File: src/rtl/wb_select_if.sv
// wb_select_if: bundles the instruction-side handshake and the writeback-side
// outputs of wb_select_stage.
//   slave  : the stage itself (consumes the instruction, drives writeback)
//   master : the producer/observer (drives the instruction, sees writeback)
// Signals:
//   in_valid/in_ready             instruction handshake
//   opcode, alu_result, branch_immediate, link_value, dest_reg,
//   wb_test, cond_execute         instruction payload
//   flush                         kill registered and pending work
//   wb_valid/wb_enable/wb_addr/wb_data   register-file write port
//   branch_taken/branch_target    PC redirect
//   retire_count                  retired-instruction counter
interface wb_select_if #(
  parameter int DATA_W  = 32,
  parameter int OPC_W   = 5,
  parameter int RADDR_W = 4,
  parameter int CNT_W   = 16
);
  logic               in_valid;
  logic               in_ready;
  logic [OPC_W-1:0]   opcode;
  logic [DATA_W-1:0]  alu_result;
  logic [DATA_W-1:0]  branch_immediate;
  logic [DATA_W-1:0]  link_value;
  logic [RADDR_W-1:0] dest_reg;
  logic               wb_test;
  logic               cond_execute;
  logic               flush;
  logic               wb_valid;
  logic               wb_enable;
  logic [RADDR_W-1:0] wb_addr;
  logic [DATA_W-1:0]  wb_data;
  logic               branch_taken;
  logic [DATA_W-1:0]  branch_target;
  logic [CNT_W-1:0]   retire_count;

  modport slave (
    input  in_valid, opcode, alu_result, branch_immediate, link_value,
           dest_reg, wb_test, cond_execute, flush,
    output in_ready, wb_valid, wb_enable, wb_addr, wb_data,
           branch_taken, branch_target, retire_count
  );

  modport master (
    output in_valid, opcode, alu_result, branch_immediate, link_value,
           dest_reg, wb_test, cond_execute, flush,
    input  in_ready, wb_valid, wb_enable, wb_addr, wb_data,
           branch_taken, branch_target, retire_count
  );
endinterface

File: src/rtl/wb_select_stage.sv
// wb_select_stage: registered writeback select between ALU and register file.
// Selects ALU result or branch immediate, gates the write with the condition
// check, registers everything for one-cycle latency, sequences branch-with-link
// as a branch cycle followed by a link-register write, and counts retirements.
// Ports:
//   clk    rising-edge clock
//   reset  asynchronous, active-high
//   bus    wb_select_if.slave (instruction in, writeback/redirect out)
//
// state | meaning
// ------+------------------------------------------------------------
// IDLE  | ready for an instruction (in_ready=1)
// LINK  | BL branch issued last cycle; emit link-register write now
module wb_select_stage #(
  parameter int               DATA_W     = 32,
  parameter int               OPC_W      = 5,
  parameter int               RADDR_W    = 4,
  parameter logic [OPC_W-1:0] BRANCH_OPC = 5'b10001,
  parameter logic [OPC_W-1:0] BL_OPC     = 5'b10010,
  parameter int               LR_ADDR    = 14,
  parameter int               CNT_W      = 16
) (
  input logic        clk,
  input logic        reset,
  wb_select_if.slave bus
);

  typedef enum logic {IDLE, LINK} state_t;

  state_t             state_q, state_d;
  logic               valid_q, valid_d;
  logic               en_q, en_d;
  logic [RADDR_W-1:0] addr_q, addr_d;
  logic [DATA_W-1:0]  data_q, data_d;
  logic               taken_q, taken_d;
  logic [DATA_W-1:0]  target_q, target_d;
  logic [DATA_W-1:0]  link_q, link_d;
  logic [CNT_W-1:0]   cnt_q, cnt_d;

  logic is_br, is_bl;
  assign is_br = (bus.opcode == BRANCH_OPC);
  assign is_bl = (bus.opcode == BL_OPC);

  always_comb begin
    state_d  = state_q;
    valid_d  = 1'b0;
    en_d     = 1'b0;
    taken_d  = 1'b0;
    addr_d   = addr_q;
    data_d   = data_q;
    target_d = target_q;
    link_d   = link_q;
    cnt_d    = cnt_q;
    // flush overrides everything: outputs go quiet and a pending LR write is lost
    if (bus.flush) begin
      state_d = IDLE;
    end else begin
      case (state_q)
        IDLE: begin
          if (bus.in_valid) begin
            valid_d  = 1'b1;
            addr_d   = bus.dest_reg;
            data_d   = is_br ? bus.branch_immediate : bus.alu_result;
            en_d     = bus.wb_test && bus.cond_execute;
            taken_d  = bus.cond_execute && (is_br || is_bl);
            target_d = bus.branch_immediate;
            cnt_d    = cnt_q + CNT_W'(1);
            // a taken BL writes only via the following LINK cycle
            if (is_bl && bus.cond_execute) begin
              en_d    = 1'b0;
              link_d  = bus.link_value;
              state_d = LINK;
            end
          end
        end
        LINK: begin
          valid_d = 1'b1;
          en_d    = 1'b1;
          addr_d  = RADDR_W'(LR_ADDR);
          data_d  = link_q;
          state_d = IDLE;
        end
        default: state_d = IDLE;
      endcase
    end
  end

  always_ff @(posedge clk or posedge reset) begin
    if (reset) begin
      state_q  <= IDLE;
      valid_q  <= 1'b0;
      en_q     <= 1'b0;
      addr_q   <= '0;
      data_q   <= '0;
      taken_q  <= 1'b0;
      target_q <= '0;
      link_q   <= '0;
      cnt_q    <= '0;
    end else begin
      state_q  <= state_d;
      valid_q  <= valid_d;
      en_q     <= en_d;
      addr_q   <= addr_d;
      data_q   <= data_d;
      taken_q  <= taken_d;
      target_q <= target_d;
      link_q   <= link_d;
      cnt_q    <= cnt_d;
    end
  end

  assign bus.in_ready      = (state_q == IDLE);
  assign bus.wb_valid      = valid_q;
  assign bus.wb_enable     = en_q;
  assign bus.wb_addr       = addr_q;
  assign bus.wb_data       = data_q;
  assign bus.branch_taken  = taken_q;
  assign bus.branch_target = target_q;
  assign bus.retire_count  = cnt_q;

endmodule

File: src/flat_wrapper.sv
// flat-port wrapper written by rule: the top's interface ports become plain ports
module wb_select_stage_flat 
#(
  parameter int               DATA_W     = 32,
  parameter int               OPC_W      = 5,
  parameter int               RADDR_W    = 4,
  parameter logic [OPC_W-1:0] BRANCH_OPC = 5'b10001,
  parameter logic [OPC_W-1:0] BL_OPC     = 5'b10010,
  parameter int               LR_ADDR    = 14,
  parameter int               CNT_W      = 16
)
  (clk, reset, bus_in_valid, bus_opcode, bus_alu_result, bus_branch_immediate, bus_link_value, bus_dest_reg, bus_wb_test, bus_cond_execute, bus_flush, bus_in_ready, bus_wb_valid, bus_wb_enable, bus_wb_addr, bus_wb_data, bus_branch_taken, bus_branch_target, bus_retire_count);
  wb_select_if #(.DATA_W(DATA_W), .OPC_W(OPC_W), .RADDR_W(RADDR_W), .CNT_W(CNT_W)) bus_i ();
  input logic clk;
  input logic reset;
  input wire logic [$bits(bus_i.in_valid)-1:0] bus_in_valid;
  input wire logic [$bits(bus_i.opcode)-1:0] bus_opcode;
  input wire logic [$bits(bus_i.alu_result)-1:0] bus_alu_result;
  input wire logic [$bits(bus_i.branch_immediate)-1:0] bus_branch_immediate;
  input wire logic [$bits(bus_i.link_value)-1:0] bus_link_value;
  input wire logic [$bits(bus_i.dest_reg)-1:0] bus_dest_reg;
  input wire logic [$bits(bus_i.wb_test)-1:0] bus_wb_test;
  input wire logic [$bits(bus_i.cond_execute)-1:0] bus_cond_execute;
  input wire logic [$bits(bus_i.flush)-1:0] bus_flush;
  output wire logic [$bits(bus_i.in_ready)-1:0] bus_in_ready;
  output wire logic [$bits(bus_i.wb_valid)-1:0] bus_wb_valid;
  output wire logic [$bits(bus_i.wb_enable)-1:0] bus_wb_enable;
  output wire logic [$bits(bus_i.wb_addr)-1:0] bus_wb_addr;
  output wire logic [$bits(bus_i.wb_data)-1:0] bus_wb_data;
  output wire logic [$bits(bus_i.branch_taken)-1:0] bus_branch_taken;
  output wire logic [$bits(bus_i.branch_target)-1:0] bus_branch_target;
  output wire logic [$bits(bus_i.retire_count)-1:0] bus_retire_count;
  assign bus_i.in_valid = bus_in_valid;
  assign bus_i.opcode = bus_opcode;
  assign bus_i.alu_result = bus_alu_result;
  assign bus_i.branch_immediate = bus_branch_immediate;
  assign bus_i.link_value = bus_link_value;
  assign bus_i.dest_reg = bus_dest_reg;
  assign bus_i.wb_test = bus_wb_test;
  assign bus_i.cond_execute = bus_cond_execute;
  assign bus_i.flush = bus_flush;
  assign bus_in_ready = bus_i.in_ready;
  assign bus_wb_valid = bus_i.wb_valid;
  assign bus_wb_enable = bus_i.wb_enable;
  assign bus_wb_addr = bus_i.wb_addr;
  assign bus_wb_data = bus_i.wb_data;
  assign bus_branch_taken = bus_i.branch_taken;
  assign bus_branch_target = bus_i.branch_target;
  assign bus_retire_count = bus_i.retire_count;
  wb_select_stage #(.DATA_W(DATA_W), .OPC_W(OPC_W), .RADDR_W(RADDR_W), .BRANCH_OPC(BRANCH_OPC), .BL_OPC(BL_OPC), .LR_ADDR(LR_ADDR), .CNT_W(CNT_W)) u_core (.clk(clk), .reset(reset), .bus(bus_i));
endmodule
File: config.mk
export PLATFORM = asap7
export DESIGN_NAME = wb_select_stage_flat
export DESIGN_NICKNAME = d
export VERILOG_FILES = /design/src/rtl/wb_select_if.sv /design/src/rtl/wb_select_stage.sv /design/src/flat_wrapper.sv
export SDC_FILE = /design/constraint.sdc
export NUM_CORES = 1
export LEC_CHECK = 0
export BUFFER_PORTS_ARGS = -buffer_cell BUFx2_ASAP7_75t_R
export CORE_MARGIN = 1
export CORE_UTILIZATION = 50
export CORNER = WC
export DETAILED_ROUTE_END_ITERATION = 10
export PLACE_DENSITY = 0.77
export SYNTH_ARGS = -nofsm -noshare
export SYNTH_HDL_FRONTEND = slang
export SYNTH_SLANG_ARGS = --single-unit
File: constraint.sdc
# times in ps, capacitances in fF
create_clock -name clk -period 872 [get_ports clk]
set_input_delay 174.4 -clock clk [delete_from_list [all_inputs] [get_ports clk]]
set_output_delay 174.4 -clock clk [all_outputs]
set_load 0.5 [all_outputs]
File: asap7_excerpts/config.mk
# Excerpt of asap7/config.mk
# The design's config.mk overrides what is set with ?=.
export DONT_USE_CELLS          = *x1p*_ASAP7* *xp*_ASAP7*
export DONT_USE_CELLS          += SDF* ICG*
export PLACE_DENSITY ?= 0.60
export MIN_ROUTING_LAYER       ?= M2
export MIN_CLK_ROUTING_LAYER   ?= M4
export MAX_ROUTING_LAYER       ?= M7
File: asap7_excerpts/tech.lef
# Excerpt of asap7/lef/asap7_tech_1x_201209.lef
LAYER M2
  TYPE ROUTING ;
  DIRECTION HORIZONTAL ;
  WIDTH 0.018 ;
  PITCH 0.045 0.036 ;
END M2
LAYER M3
  TYPE ROUTING ;
  DIRECTION VERTICAL ;
  PITCH 0.036 ;
  WIDTH 0.018 ;
END M3
LAYER M4
  TYPE ROUTING ;
  DIRECTION HORIZONTAL ;
  PITCH 0.048 ;
  WIDTH 0.024 ;
END M4
LAYER M5
  TYPE ROUTING ;
  DIRECTION VERTICAL ;
  PITCH 0.048 ;
  WIDTH 0.024 ;
END M5
LAYER M6
  TYPE ROUTING ;
  DIRECTION HORIZONTAL ;
  PITCH 0.064 ;
  WIDTH 0.032 ;
END M6
LAYER M7
  TYPE ROUTING ;
  DIRECTION VERTICAL ;
  PITCH 0.064 ;
  WIDTH 0.032 ;
  TYPE ROUTING ;
  DIRECTION VERTICAL ;
END M7
# Excerpt of asap7/lef/asap7sc7p5t_28_R_1x_220121a.lef
SITE asap7sc7p5t
  CLASS CORE ;
  SIZE 0.054 BY 0.270 ;
END asap7sc7p5t
File: asap7_excerpts/setRC.tcl
# Excerpt of asap7/setRC.tcl
# Resistance in kohm and capacitance in fF, per um of wire. Final timing uses extracted values instead.
set_layer_rc -layer M2 -resistance 4.62311E-02 -capacitance 1.84542E-01
set_layer_rc -layer M3 -resistance 3.63251E-02 -capacitance 1.53955E-01
set_layer_rc -layer M4 -resistance 2.03083E-02 -capacitance 1.89434E-01
set_layer_rc -layer M5 -resistance 1.93005E-02 -capacitance 1.71593E-01
set_layer_rc -layer M6 -resistance 1.18619E-02 -capacitance 1.76146E-01
set_layer_rc -layer M7 -resistance 1.25311E-02 -capacitance 1.47030E-01
set_wire_rc -signal -resistance 3.23151E-02 -capacitance 1.73323E-01
set_wire_rc -clock -resistance 5.13971E-02 -capacitance 1.44549E-01
File: asap7_excerpts/cells.lib
/* Excerpt of the cell library that the flow read, with its values unchanged. Cells: for some kinds
   of gate, the type with the most total area after synthesis. It also covers part of the worst
   setup path after synthesis. Delay tables are given for some arcs of that path. Of an arc's
   conditions, only those that set its delay on the path are kept. The other tables are samples, cut
   to their first index points. Units and nominal conditions, the same in each file, are given once.
   Other cells, attributes and tables are omitted. */
/* asap7/lib/NLDM/asap7sc7p5t_AO_RVT_SS_nldm_211120.lib.gz */
library (asap7sc7p5t_AO_RVT_SS_nldm_211120) {
  delay_model : table_lookup;
  capacitive_load_unit (1,ff);
  leakage_power_unit : "1pW";
  time_unit : "1ps";
  voltage_unit : "1V";
  nom_temperature : 100;
  nom_voltage : 0.63;
  operating_conditions (PVT_0P63V_100C) {
    process : 1;
    temperature : 100;
    voltage : 0.63;
  }
  lu_table_template (delay_template_7x7_x1) {
    variable_1 : input_net_transition;
    variable_2 : total_output_net_capacitance;
  }
  cell (AOI22x1_ASAP7_75t_R) {
    area : 0.1458;
    pin (Y) {
      direction : output;
      function : "(!A1 * !B1) + (!A1 * !B2) + (!A2 * !B1) + (!A2 * !B2)";
      max_capacitance : 46.08;
      timing () {
        related_pin : "B1";
        timing_sense : negative_unate;
        timing_type : combinational;
        when : "(!A1 * A2 * B2)";
        cell_rise (delay_template_7x7_x1) {
          index_1 ("5, 10, 20, 40, 80, 160, 320");
          index_2 ("0.72, 1.44, 2.88, 5.76, 11.52, 23.04, 46.08");
          values ( \
            "18.035, 22.641, 31.8014, 50.047, 86.5025, 159.339, 304.922", \
            "19.529, 24.1511, 33.3162, 51.5716, 88.0051, 160.867, 306.453", \
            "22.141, 26.7896, 35.9567, 54.2671, 90.6963, 163.615, 309.208", \
            "26.8379, 31.8662, 41.0859, 59.3682, 95.9309, 168.751, 314.319", \
            "33.1966, 39.2999, 50.3458, 69.6549, 106.224, 179.032, 324.694", \
            "41.3811, 49.3934, 62.8459, 86.4371, 126.414, 198.965, 344.865", \
            "52.4308, 62.7285, 80.1178, 109.982, 157.926, 239.971, 387.057" \
          );
        }
      }
    }
    pin (A1) {
      direction : input;
      capacitance : 0.987656;
    }
    pin (A2) {
      direction : input;
      capacitance : 1.12209;
    }
    pin (B1) {
      direction : input;
      capacitance : 0.901128;
    }
    pin (B2) {
      direction : input;
      capacitance : 1.03835;
    }
  }
}
/* asap7/lib/NLDM/asap7sc7p5t_INVBUF_RVT_SS_nldm_220122.lib.gz */
library (asap7sc7p5t_INVBUF_RVT_SS_nldm_211120) {
  lu_table_template (delay_template_7x7_x1) {
    variable_1 : input_net_transition;
    variable_2 : total_output_net_capacitance;
  }
  cell (BUFx6f_ASAP7_75t_R) {
    area : 0.1458;
    pin (Y) {
      direction : output;
      function : "A";
      max_capacitance : 184.32;
      timing () {
        related_pin : "A";
        timing_sense : positive_unate;
        timing_type : combinational;
        cell_rise (delay_template_7x7_x1) {
          index_1 ("5, 10, 20, 40, 80, 160, 320");
          index_2 ("2.88, 5.76, 11.52, 23.04, 46.08, 92.16, 184.32");
          values ( \
            "20.5335, 24.3213, 31.0418, 43.7513, 68.6791, 118.332, 217.476", \
            "22.4354, 26.2877, 32.9521, 45.683, 70.6435, 120.283, 219.439", \
            "26.0903, 29.8465, 36.5101, 49.2132, 74.2049, 123.891, 223.056", \
            "32.6793, 36.4116, 43.1712, 55.8653, 80.8319, 130.511, 229.672", \
            "41.9632, 45.89, 52.7456, 65.4894, 90.5078, 140.126, 239.295", \
            "55.0518, 59.2984, 66.3618, 79.146, 104.113, 153.693, 252.871", \
            "72.2747, 77.3622, 84.9622, 97.9026, 122.668, 172.183, 271.924" \
          );
        }
      }
    }
    pin (A) {
      direction : input;
      capacitance : 1.11924;
    }
  }
  cell (INVx1_ASAP7_75t_R) {
    area : 0.04374;
    leakage_power () {
      value : 707.158;
    }
    pin (Y) {
      direction : output;
      function : "!A";
      max_capacitance : 46.08;
    }
    pin (A) {
      direction : input;
      capacitance : 0.578766;
    }
  }
}
/* asap7/lib/NLDM/asap7sc7p5t_OA_RVT_SS_nldm_211120.lib.gz */
library (asap7sc7p5t_OA_RVT_SS_nldm_211120) {
  cell (OA21x2_ASAP7_75t_R) {
    area : 0.10206;
    leakage_power () {
      value : 2495.68;
    }
    pin (Y) {
      direction : output;
      function : "(A1 * B) + (A2 * B)";
      max_capacitance : 92.16;
    }
    pin (A1) {
      direction : input;
      capacitance : 0.513005;
    }
    pin (A2) {
      direction : input;
      capacitance : 0.542924;
    }
    pin (B) {
      direction : input;
      capacitance : 0.531608;
    }
  }
}
/* asap7/lib/NLDM/asap7sc7p5t_SEQ_RVT_SS_nldm_220123.lib */
library (asap7sc7p5t_SEQ_RVT_SS_nldm_220123) {
  power_lut_template (passive_power_template_7x1) {
    variable_1 : input_transition_time;
  }
  cell (DFFASRHQNx1_ASAP7_75t_R) {
    area : 0.37908;
    leakage_power () {
      value : 4004.39;
    }
    pin (QN) {
      direction : output;
      function : "IQN";
      max_capacitance : 46.08;
    }
    pin (CLK) {
      direction : input;
      capacitance : 0.433982;
      internal_power () {
        when : "(!D * !RESETN * !SETN * !QN)";
        rise_power (passive_power_template_7x1) {
          index_1 ("5, 10");
          values ( \
            "0.212268, 0.210696" \
          );
        }
      }
    }
    pin (D) {
      direction : input;
      capacitance : 0.527811;
    }
    pin (RESETN) {
      direction : input;
      capacitance : 0.704025;
    }
    pin (SETN) {
      direction : input;
      capacitance : 1.02641;
    }
    ff (IQN,IQNN) {
      clear : "!SETN";
      clocked_on : "CLK";
      next_state : "!D";
      preset : "!RESETN";
    }
  }
}
Cells and area after synthesis, for the excerpt's cell types
{"cell": "DFFASRHQNx1", "n": 120, "area_um2": 45.490}
{"cell": "OA21x2", "n": 66, "area_um2": 6.736}
{"cell": "INVx1", "n": 130, "area_um2": 5.686}
{"cell": "BUFx6f", "n": 34, "area_um2": 4.957}
{"cell": "AOI22x1", "n": 5, "area_um2": 0.729}
{"cell": "types not in the excerpt (23)", "n": 292, "area_um2": 29.393}
{"cell": "total", "n": 647, "area_um2": 92.991}

Worst setup path after synthesis, arc by arc
OpenSTA, ideal clock, no wires.
{"block": "synth_path_start", "path_kind": "input port to flip-flop", "port_arrival_ps": 174.4}
{"cell": "BUFx6f", "arc": "A->Y", "edge_in_out": "rise->rise", "input_transition_ps": 0.0, "output_load_fF": 6.46, "cell_delay_ps": 23.2, "out_arrival_ps": 197.6}
{"cell": "INVx2", "arc": "A->Y", "edge_in_out": "rise->fall", "input_transition_ps": 21.5, "output_load_fF": 0.94, "cell_delay_ps": 11.5, "out_arrival_ps": 209.1}
{"cell": "OR5x1", "arc": "C->Y", "edge_in_out": "fall->fall", "input_transition_ps": 10.4, "output_load_fF": 2.02, "cell_delay_ps": 79.9, "out_arrival_ps": 289.1}
{"cell": "BUFx3", "arc": "A->Y", "edge_in_out": "fall->fall", "input_transition_ps": 40.1, "output_load_fF": 6.29, "cell_delay_ps": 47.0, "out_arrival_ps": 336.1}
{"cell": "OR5x1", "arc": "D->Y", "edge_in_out": "fall->fall", "input_transition_ps": 28.5, "output_load_fF": 0.90, "cell_delay_ps": 75.8, "out_arrival_ps": 411.9}
{"cell": "AOI22x1", "arc": "B1->Y", "edge_in_out": "fall->rise", "input_transition_ps": 28.6, "output_load_fF": 0.53, "cell_delay_ps": 22.9, "out_arrival_ps": 434.7}
{"block": "synth_path_end", "t_arrival_ps": 434.7, "required_ps": 831.8, "slack_ps": 397.0}

==> results.json <==
{
  "drv_slew": 0,
  "syn-cell-area_um2": 92.99,
  "grt_first_pass_wirelength_um": 3378,
  "initial_core_util_pct": 50.62,
  "clock_latency_ps": 125,
  "vdd_ir_drop_max_mv": 1.176,
  "grt_overflow": 0,
  "worst_setup_path_start_kind": "register",
  "wirelength_um": 2193,
  "avgSynthCellArea_um2": 0.1437,
  "slew_headroom_pct": 12.58,
  "syn_inst": 647,
  "timing.final.hold_violations": 0,
  "power.density_mw_per_mm2": 3238,
  "wl_per_cell_um": 2.140,
  "finalWorstSetupSlack_ps": 294.4,
  "synth-seq-area-share_pct": 48.92,
  "nFillCells": 997,
  "cts_root_buf": "BUFx4",
  "synth-compound-area-share_pct": 21.20,
  "critical_path_required_ps": 698,
  "crit_type": "register to output pin",
  "timing.fmax_mhz": 1731,
  "drc": 0,
  "drv_cap": 0,
  "synth_flop_cell": "DFFASRHQNx1",
  "grt_start_max_net_pins": 64,
  "layout-drive-gt1-share_pct": 38.38,
  "synth_adder_area_share_pct": 0,
  "ant_nets": 0,
  "dpl.hpwl_um": 1605,
  "synth_comb_area_leader": "compound AO/OA/AOI/OAI gates",
  "layout.nets": 1023,
  "synth_seq_cells": 120,
  "clock_path_buffers": 2,
  "ys_warn_count": 1,
  "cp_max_fo": 38,
  "synthTopCellsByArea": "DFFASRHQNx1 (49%), OA21x2 (7.2%), INVx1 (6.1%), BUFx6f (5.3%), AO221x1 (5.0%)",
  "grt_pass1_vias": 6466,
  "postCtsResizedCells": 0,
  "io_buffers": 198,
  "area_growth_pct": 21.26,
  "grt_usage_pct": 10.98,
  "ys_types": 28,
  "synthTopCellsByCount": "INVx1 (130), DFFASRHQNx1 (120), OA21x2 (66), OR3x1 (37)",
  "run_status": "finished, final reports clean",
  "r2r_setup_slack_ps": 328,
  "min_path_type": "input port to register",
  "synth_xor_area_share_pct": 1.929,
  "cts_sinks": 120,
  "synthArstFlopShare_pct": 100.0,
  "grt_setup_unrepaired": "false",
  "routed_via_density": 6.860,
  "synth_top_area_cell": "DFFASRHQNx1",
  "setup_violations": 0,
  "die_h_um": 15.64,
  "post-cts-setup-buffers": 0,
  "vias": 7031,
  "tns_ps": 0,
  "fin_crit_sh_pct": 66.24,
  "p_leak_nw": 1021,
  "finalCriticalPeriod_ps": 577.6,
  "yosysMostFrequentCell": "INVx1",
  "cts_buffers": 17,
  "dp_slack_ps": 263.8,
  "gp_congestion": 0.5576,
  "yosys.area.top_type_share_pct": 48.92,
  "clk_pin_slew_ps": 24,
  "worstSetupEndpointType": "output pin",
  "die_w_um": 15.64,
  "coreArea_um2": 183.7,
  "cts_tree": "done",
  "diodes": 0,
  "ctsHtreeMaxLevel": 4,
  "dieArea_um2": 244.5,
  "firstDrtPassIters": 3,
  "tightest_slew_ps": 279.7,
  "drt-initial-drc-count": 165,
  "fp-row-count": 50,
  "arrival_ps": 403,
  "io_pins": 199,
  "yosys.area_share.simple_pct": 12.48,
  "postCtsHoldBufs": 0,
  "skew_ps": 9.643
}
==> state kept, by name, summed over array words and instances, names as in the netlist <==
signal,cells
u_core.bus.wb_data,32
u_core.link_q,32
u_core.state_q,1
u_core.bus.branch_taken,1
u_core.bus.branch_target,32
u_core.bus.retire_count,16
u_core.bus.wb_valid,1
u_core.bus.wb_addr,4
u_core.bus.wb_enable,1
==> power breakdown <==
| group | internal [W] | leakage (nW) | total, W | switching, W |
|---|---|---|---|---|
| combinational | 0.0000468 | 631 | 0.0000856 | 0.0000382 |
| sequential | 0.000131 | 293 | 0.000144 | 0.0000132 |
| clock | 0.0000809 | 97.4 | 0.000135 | 0.0000545 |
==> worst max-delay path, cell delays in order, from the launching register on <==
cell         delay (ps)
DFFASRHQNx1          86
BUFx2               122
BUFx2                66
==> path summary, 6_finish.rpt <==
check,start,to,cells past startpoint
hold reg to reg,u_core.bus.wb_addr[1]$_DFFE_PP0P_,u_core.bus.wb_addr[1]$_DFFE_PP0P_,1
setup reg to reg,u_core.state_q$_DFF_PP0_,u_core.link_q[26]$_DFFE_PP0P_,5
setup / recovery,u_core.state_q$_DFF_PP0_,bus_in_ready,2
hold / removal,bus_dest_reg[0],u_core.bus.wb_addr[0]$_DFFE_PP0P_,3
min in group asynchronous,reset,u_core.bus.wb_data[24]$_DFFE_PP0P_,2
max in group asynchronous,reset,u_core.bus.branch_target[26]$_DFFE_PP0P_,3
==> layout make-up <==
type	instances	area (µm²)	area share, %
Clock inverter	10	0.8165	0.7241
Tap cell	100	2.916	2.586
Sequential cell	120	45.49	40.34
Inverter	132	5.861	5.198
Timing Repair Buffer	207	15.15	13.43
Tie cell	120	5.249	4.655
Multi-Input combinational cell	314	33.11	29.36
Clock buffer	22	4.170	3.698
==> cells by family (layout without fill, tap and decap cells) <==
kind of cell              Yosys count  after routing
DFF                               120            120
AOI/OAI and AO/OA                 175            175
other                               1            120
xor gates and xnor gates           11             11
and+or+nand+nor                   128            128
buffers and inverters             212            371
==> per-layer routing <==
| metal | up-vias | wire length [µm] | global-route usage [%] | share of wire [%] |
|---|---|---|---|---|
| M1 | 2536 | - | - | - |
| M2 | 3783 | 759 | 24.51 | 35 |
| M3 | 610 | 994 | 20.51 | 45 |
| M4 | 102 | 344 | 5.828 | 16 |
| M5 | 0 | 95 | 3.565 | 4.3 |
| M6 | 0 | 0 | 0 | 0 |
| M7 | - | 0 | 0 | 0 |
==> cells in the final DEF (no fill, tap or decap) <==
| master | synthesis | final |
|---|---|---|
| AND3x1 | 33 | 33 |
| NOR3x1 | 1 | 1 |
| OR4x1 | 9 | 9 |
| OR3x1 | 37 | 37 |
| AOI21x1 | 1 | 1 |
| INVx2 | 2 | 3 |
| OA21x2 | 66 | 66 |
| AND2x2 | 3 | 3 |
| OAI22x1 | 4 | 4 |
| AND4x1 | 2 | 2 |
| AO21x1 | 32 | 32 |
| INVx1 | 130 | 128 |
| INVx3 | 0 | 6 |
| BUFx10 | 0 | 17 |
| BUFx5 | 0 | 1 |
| NAND2x1 | 34 | 34 |
| BUFx3 | 10 | 1 |
| AO221x1 | 32 | 32 |
| AOI22x1 | 5 | 5 |
| BUFx8 | 0 | 3 |
| NOR2x1 | 1 | 1 |
| TIEHIx1 | 1 | 120 |
| XNOR2x1 | 2 | 2 |
| XNOR2x2 | 9 | 9 |
| OAI21x1 | 3 | 3 |
| INVx4 | 0 | 3 |
| OR2x2 | 2 | 2 |
| INVx5 | 0 | 2 |
| OR5x1 | 6 | 6 |
| BUFx4 | 0 | 1 |
| BUFx2 | 34 | 206 |
| DFFASRHQNx1 | 120 | 120 |
| OA211x2 | 32 | 32 |
==> metrics by stage <==
step | utilization [%] | total power (W) | cells | cell area, µm² | hold slack (ps)
2_1_floorplan | - | 0.0002147 | 766 | 98.20 | 79.48
3_3_place_gp | 58.67 | 0.0002304 | 993 | 107.8 | 82.39
6_report | 61.38 | 0.0003651 | 1025 | 112.8 | 75.01
4_1_cts | 61.38 | 0.0003658 | 1025 | 112.8 | 73.28
5_1_grt | 61.38 | 0.0003766 | 1025 | 112.8 | 69.14
3_5_place_dp | 58.67 | 0.0002312 | 993 | 107.8 | 84.38
Power figures use the tool's default switching activity.
